--- config.mk ---
export PLATFORM = asap7
export DESIGN_NAME = ram_arb_2m
export DESIGN_NICKNAME = d
export VERILOG_FILES = /design/src/rtl/ram_arb_pkg.sv /design/src/rtl/rr_arb2.sv /design/src/rtl/ram_arb_2m.sv
export SDC_FILE = /design/constraint.sdc
export NUM_CORES = 1
export LEC_CHECK = 0
export CAP_MARGIN = 20
export CELL_PAD_IN_SITES_DETAIL_PLACEMENT = 1
export CELL_PAD_IN_SITES_GLOBAL_PLACEMENT = 2
export CORE_MARGIN = 1.5
export CORE_UTILIZATION = 38
export CORNER = BC
export CTS_CLUSTER_SIZE = 25
export DETAILED_ROUTE_END_ITERATION = 7
export DONT_BUFFER_PORTS = 1
export PLACE_DENSITY = 0.91
export SETUP_SLACK_MARGIN = 2.0
export SLEW_MARGIN = 10
export SYNTH_ARGS = -nofsm -noshare
export SYNTH_HDL_FRONTEND = slang
export SYNTH_HIERARCHICAL = 1
export SYNTH_MINIMUM_KEEP_SIZE = 0
export SYNTH_SLANG_ARGS = --single-unit
--- constraint.sdc ---
# times in ps, capacitances in fF
create_clock -name clk -period 260 [get_ports clk]
set_input_delay 52 -clock clk [delete_from_list [all_inputs] [get_ports clk]]
set_output_delay 52 -clock clk [all_outputs]
set_load 0.5 [all_outputs]
--- src/rtl/ram_arb_pkg.sv ---
// rtl/ram_arb_pkg.sv - master ids, default widths and command/read-tag types for ram_arb_2m
package ram_arb_pkg;

  localparam logic M0     = 1'b0;
  localparam logic M1     = 1'b1;
  localparam int   AW_DEF = 5;
  localparam int   DW_DEF = 8;

  typedef struct packed {
    logic              we;
    logic [AW_DEF-1:0] addr;
    logic [DW_DEF-1:0] wdata;
  } cmd_t;

  typedef struct packed {
    logic vld;
    logic id;
  } rd_tag_t;

endpackage

--- src/rtl/rr_arb2.sv ---
// rtl/rr_arb2.sv - two-way arbiter with last-grant pointer; RAM_ARB_FIXED_PRIO_EN selects fixed m0 priority
module rr_arb2
  import ram_arb_pkg::*;
(
  input  logic       clk,
  input  logic       rst_n,
  input  logic [1:0] req,
  input  logic       adv,
  output logic [1:0] gnt
);

`ifdef RAM_ARB_FIXED_PRIO_EN
  logic unused_ok;
  assign unused_ok = &{1'b0, clk, rst_n, adv};

  assign gnt[0] = req[0];
  assign gnt[1] = req[1] & ~req[0];
`else
  logic last_q;

  // On a tie the requester that was not granted last time wins.
  assign gnt[0] = req[0] & (~req[1] | (last_q == M1));
  assign gnt[1] = req[1] & (~req[0] | (last_q == M0));

  always_ff @(posedge clk or negedge rst_n) begin
    if (!rst_n) begin
      last_q <= M1;
    end else if (adv) begin
      last_q <= gnt[1] ? M1 : M0;
    end
  end
`endif

endmodule

--- src/rtl/ram_arb_2m.sv ---
// rtl/ram_arb_2m.sv - shares one synchronous single-port RAM between two requesters (RAM_ARB_FIXED_PRIO_EN: fixed priority)
module ram_arb_2m
  import ram_arb_pkg::*;
#(
  parameter int AW     = AW_DEF,
  parameter int DW     = DW_DEF,
  parameter int RD_LAT = 1
) (
  input  logic          clk,
  input  logic          rst_n,
  input  logic          m0_req,
  input  logic          m0_we,
  input  logic [AW-1:0] m0_addr,
  input  logic [DW-1:0] m0_wdata,
  output logic          m0_gnt,
  output logic [DW-1:0] m0_rd_data,
  output logic          m0_rd_vld,
  input  logic          m1_req,
  input  logic          m1_we,
  input  logic [AW-1:0] m1_addr,
  input  logic [DW-1:0] m1_wdata,
  output logic          m1_gnt,
  output logic [DW-1:0] m1_rd_data,
  output logic          m1_rd_vld,
  output logic          ram_en,
  output logic          ram_we,
  output logic [AW-1:0] ram_addr,
  output logic [DW-1:0] ram_wr_data,
  input  logic [DW-1:0] ram_rd_data
);

  logic [1:0]    gnt;
  logic          any_gnt;
  logic          sel_we;
  logic [AW-1:0] sel_addr;
  logic [DW-1:0] sel_wdata;
  rd_tag_t       tag_q [RD_LAT+1];
  rd_tag_t       tail;

  assign any_gnt = |gnt;

  rr_arb2 u_arb (
    .clk   (clk),
    .rst_n (rst_n),
    .req   ({m1_req, m0_req}),
    .adv   (any_gnt),
    .gnt   (gnt)
  );

  assign m0_gnt = gnt[0];
  assign m1_gnt = gnt[1];

  always_comb begin
    sel_we    = m0_we;
    sel_addr  = m0_addr;
    sel_wdata = m0_wdata;
    if (gnt[1]) begin
      sel_we    = m1_we;
      sel_addr  = m1_addr;
      sel_wdata = m1_wdata;
    end
  end

  // Address and write data hold across idle cycles; only en/we drop.
  always_ff @(posedge clk or negedge rst_n) begin
    if (!rst_n) begin
      ram_en      <= 1'b0;
      ram_we      <= 1'b0;
      ram_addr    <= '0;
      ram_wr_data <= '0;
    end else begin
      ram_en <= any_gnt;
      ram_we <= any_gnt & sel_we;
      if (any_gnt) begin
        ram_addr    <= sel_addr;
        ram_wr_data <= sel_wdata;
      end
    end
  end

  // Stage 0 lines up with the RAM command; the tail lines up with returned data.
  always_ff @(posedge clk or negedge rst_n) begin
    if (!rst_n) begin
      for (int i = 0; i <= RD_LAT; i++) tag_q[i] <= '0;
    end else begin
      tag_q[0] <= '{vld: any_gnt & ~sel_we, id: gnt[1]};
      for (int i = 1; i <= RD_LAT; i++) tag_q[i] <= tag_q[i-1];
    end
  end

  assign tail      = tag_q[RD_LAT];
  assign m0_rd_vld = tail.vld & (tail.id == M0);
  assign m1_rd_vld = tail.vld & (tail.id == M1);

  assign m0_rd_data = ram_rd_data;
  assign m1_rd_data = ram_rd_data;

endmodule

==> impl_metrics.csv <==
group,metric,value,unit
sta,clock-skew-final,2.22,ps
hold_path,hold_depth,1,
sta,timing.final.crit_period,216,ps
hold_path,worst_hold_path.endpoint,"tag_q[3]",
sta,post_route_setup_tns,0,ps
detailed_routing,detail_route.wirelength.m2,114,um
detailed_routing,drtAntennaViolNets,0,
detailed_routing,postRouteWirelength,331,um
cts,cts.sink_count,20,
status,status,"complete, no violations",
finish,final-seq-area,7.58,sq um
critical_path,cp-start-kind,"register",
yosys,synthesis.area_per_instance,0.130,sq um
critical_path,worst-path-buf-inv,1,
critical_path,rr_startpoint,"u_arb/last_q",
yosys,synth_area_leader_cell,"DFFASRHQNx1",
finish,finish.net_count,171,
placed_design,gp_congestion,0.503,
finish,drive_above_1_share,31.0,%
critical_path,crit_path_max_fanout,15,
yosys,syn-cell-area,16.5,sq um
detailed_routing,dr.first_iter.drc_count,12,
global_routing,grt_first_pass_wirelength,504,um
placed_design,place_ws,66.8,ps
placed_design,dp_hpwl,267,um
floorplanning,io_pins,75,
critical_path,cp_slowest_stage_delay,53,ps
yosys,commonest_cells_in_the_netlist,"20 x DFFASRHQNx1, 18 x INVx1, 16 x BUFx2",
floorplanning,die_w,9.59,um
global_routing,globalRouteTotalUtil,4.47,%
cts,numCtsBuffers,3,
floorplanning,placeableCoreArea,40.6,sq um
floorplanning,floorplan.rows,23,
hold_path,hold_start,"m1_we",
detailed_routing,route.detailed.drc,0,
sta,setup-violations-final,0,
critical_path,path_class,"register to primary output",
sta,min_period_over_period,83.1,%
yosys,synthMostInstantiatedCell,"DFFASRHQNx1",
yosys,ys_warn_count,33,
detailed_routing,route.m3.wl,134,um
cts,clkTransAtPathRegs,24,ps
yosys,post-synth-top-area-fraction,46.0,%
critical_path,critPathSlowestCell,"DFFASRHQNx1",
cts,worstSkewPairLatency,33,ps
cts,cts_tree,"built",
pwr,leakagePower,7.84,nW
cts,clock_tree.buffer_depth,2,
critical_path,cp_data_required_time,208,ps
yosys,postSynthCellCount,127,
yosys,yosys_most_used_dff,"DFFASRHQNx1",
detailed_routing,dr_wl_m4,38,um
sta,setup_repair_after_global_routing_missed_its_margin,"no",
critical_path,rrSetupSlack,68,ps
floorplanning,die_h,9.59,um
critical_path,worstPathArrival,164,ps
detailed_routing,avgViaCountPerCell,5.77,
critical_path,worstReg2RegEnd,"ram_addr[0]",
global_routing,grt_max_degree,21,
sta,max_slew_violations,0,
detailed_routing,drt_first_pass_iters,2,
global_routing,grt_pass1_vias,1011,
cts,clock_tree.root_cell,"BUFx2",
floorplanning,design.die.area,91.9,sq um
placed_design,port-buffer-count,0,
sta,finalHoldViolCount,0,
critical_path,critPathTopFamily,"flip-flops",
pwr,vdd.ir_drop.worst,0.00296,V
global_routing,grt_remaining_overflow,0,
yosys,synth.top_cells.by_area,"DFFASRHQNx1 46%, OA21x2 7.4%, BUFx2 7.1%, NOR2x1 6.9%, AND2x2 6.4%",
sta,max-slew-margin-rel,76.0,%
yosys,synth.distinct_cells,21,
finish,total_area_of_multi_input_combinational_cells,6.17,sq um
finish,fillers,268,
job,cap_viol_max_count,0,
pwr,power_density,14700,nW/um^2
floorplanning,initial_cell_density_of_the_core,40.6,%
critical_path,reg2reg_depth,5,
sta,top_achievable_clock_speed,4630,MHz
hold_path,hp-class,"input pin to register",
yosys,proportion_of_register_bits_with_asynchronous_set_or_reset_after_synthesis,100,%
placed_design,dpl_cell_area,17.0,sq um
finish,final_cell_area,17.3,sq um
finish,diodes,0,
detailed_routing,drt-wirelength-per-cell,1.89,um
sta,tightest_slew,76.7,ps
yosys,synth_seq_cells,20,
finish,syn2layout_area_growth,4.95,%
yosys,ys_seq_area_share,46.0,%
critical_path,cp_cell_sequence,"AOI21x1, BUFx3",
sta,final_critical_path_setup_slack,44.0,ps
cts,post_cts_resized,0,
detailed_routing,num_vias,1009,
cts,h-tree-depth,1,
critical_path,crit_path_end_kind,"primary output",
-- layout by cell type (no fill, tap or decap), types with 2 or more instances in the layout --
cell type,n
DFFASRHQNx1,20
TIEHIx1,20
INVx1,18
NOR2x1,13
OR3x1,12
AND2x2,12
OA21x2,12
BUFx2,4
OR2x2,3
INVx2,3
NAND2x1,2
AO31x2,2
AND2x4,2
-- metal layers --
layer  vias to the layer above  GRT usage (%)  part of all wire (%)
M3                          87           7.85                    40
M4                          43           2.17                    11
M2                         519           8.75                    34
M6                           0          0.141                     0
M5                           6           3.43                    13
M1                         354              -                     -
M7                           -              0                     0
-- through the flow --
stage / utilization, % / total power [mW] / hold WS, ps / std cells
finish: 42.7 / 0.255 / 9.66 / 175
global route: 42.7 / 0.265 / 7.57 / 175
CTS: 42.7 / 0.258 / 8.85 / 175
detailed placement: 41.9 / 0.207 / 31.3 / 171
global placement: 41.9 / 0.205 / 30.9 / 171
floorplan: - / 0.208 / 26.2 / 145
-- worst reg2reg max path: stages (launching register included) --
cell and delay [ps]:
DFFASRHQNx1 53, AOI21x1 40, BUFx3 37, AND2x2 22, OR3x1 12, OA21x2 16
-- logic make-up after synthesis --
logic type / synth area share (%)
AOI/OAI and AO/OA: 12.8
and+or+nand+nor: 24.6
other: 0.531
buffers and inverters: 16.1
DFF: 46.0
-- worst max-delay path by stage --
stage	slack (ps)	end	from	cells past startpoint
after floorplan	94	u_arb/last_q	m0_req	7
after global placement	70	ram_wr_data[1]	m0_req	6
after detailed placement	67	ram_addr[0]	m0_req	6
after CTS	41	m0_gnt	u_arb/last_q	2
after global routing	35	m0_gnt	u_arb/last_q	2
final	44	m0_gnt	u_arb/last_q	2
-- report_power, final --
group          internal [mW]  switching, mW
combinational         0.0376         0.0364
clock                 0.0158         0.0339
sequential             0.119         0.0127
total                  0.172         0.0829
-- area by class of cell --
class / count / share of cell area (%)
inverter: 21 / 5.56
multi-input combinational: 63 / 35.6
clock buffer: 3 / 1.26
tie: 20 / 5.05
tap: 46 / 7.75
timing repair buffer: 2 / 0.927
sequential: 20 / 43.8
-- timing repair --
action,in CTS,in global routing
hold buffers,1,0
endpoints found under the hold margin,20,0
setup buffers,0,0
-- sequential cells by signal, indices dropped and copies added, names as in the netlist --
signal,flops
u_arb/last_q,1
ram_addr,5
ram_we,1
ram_wr_data,8
tag_q,4
ram_en,1
Power figures use the tool's default switching activity.
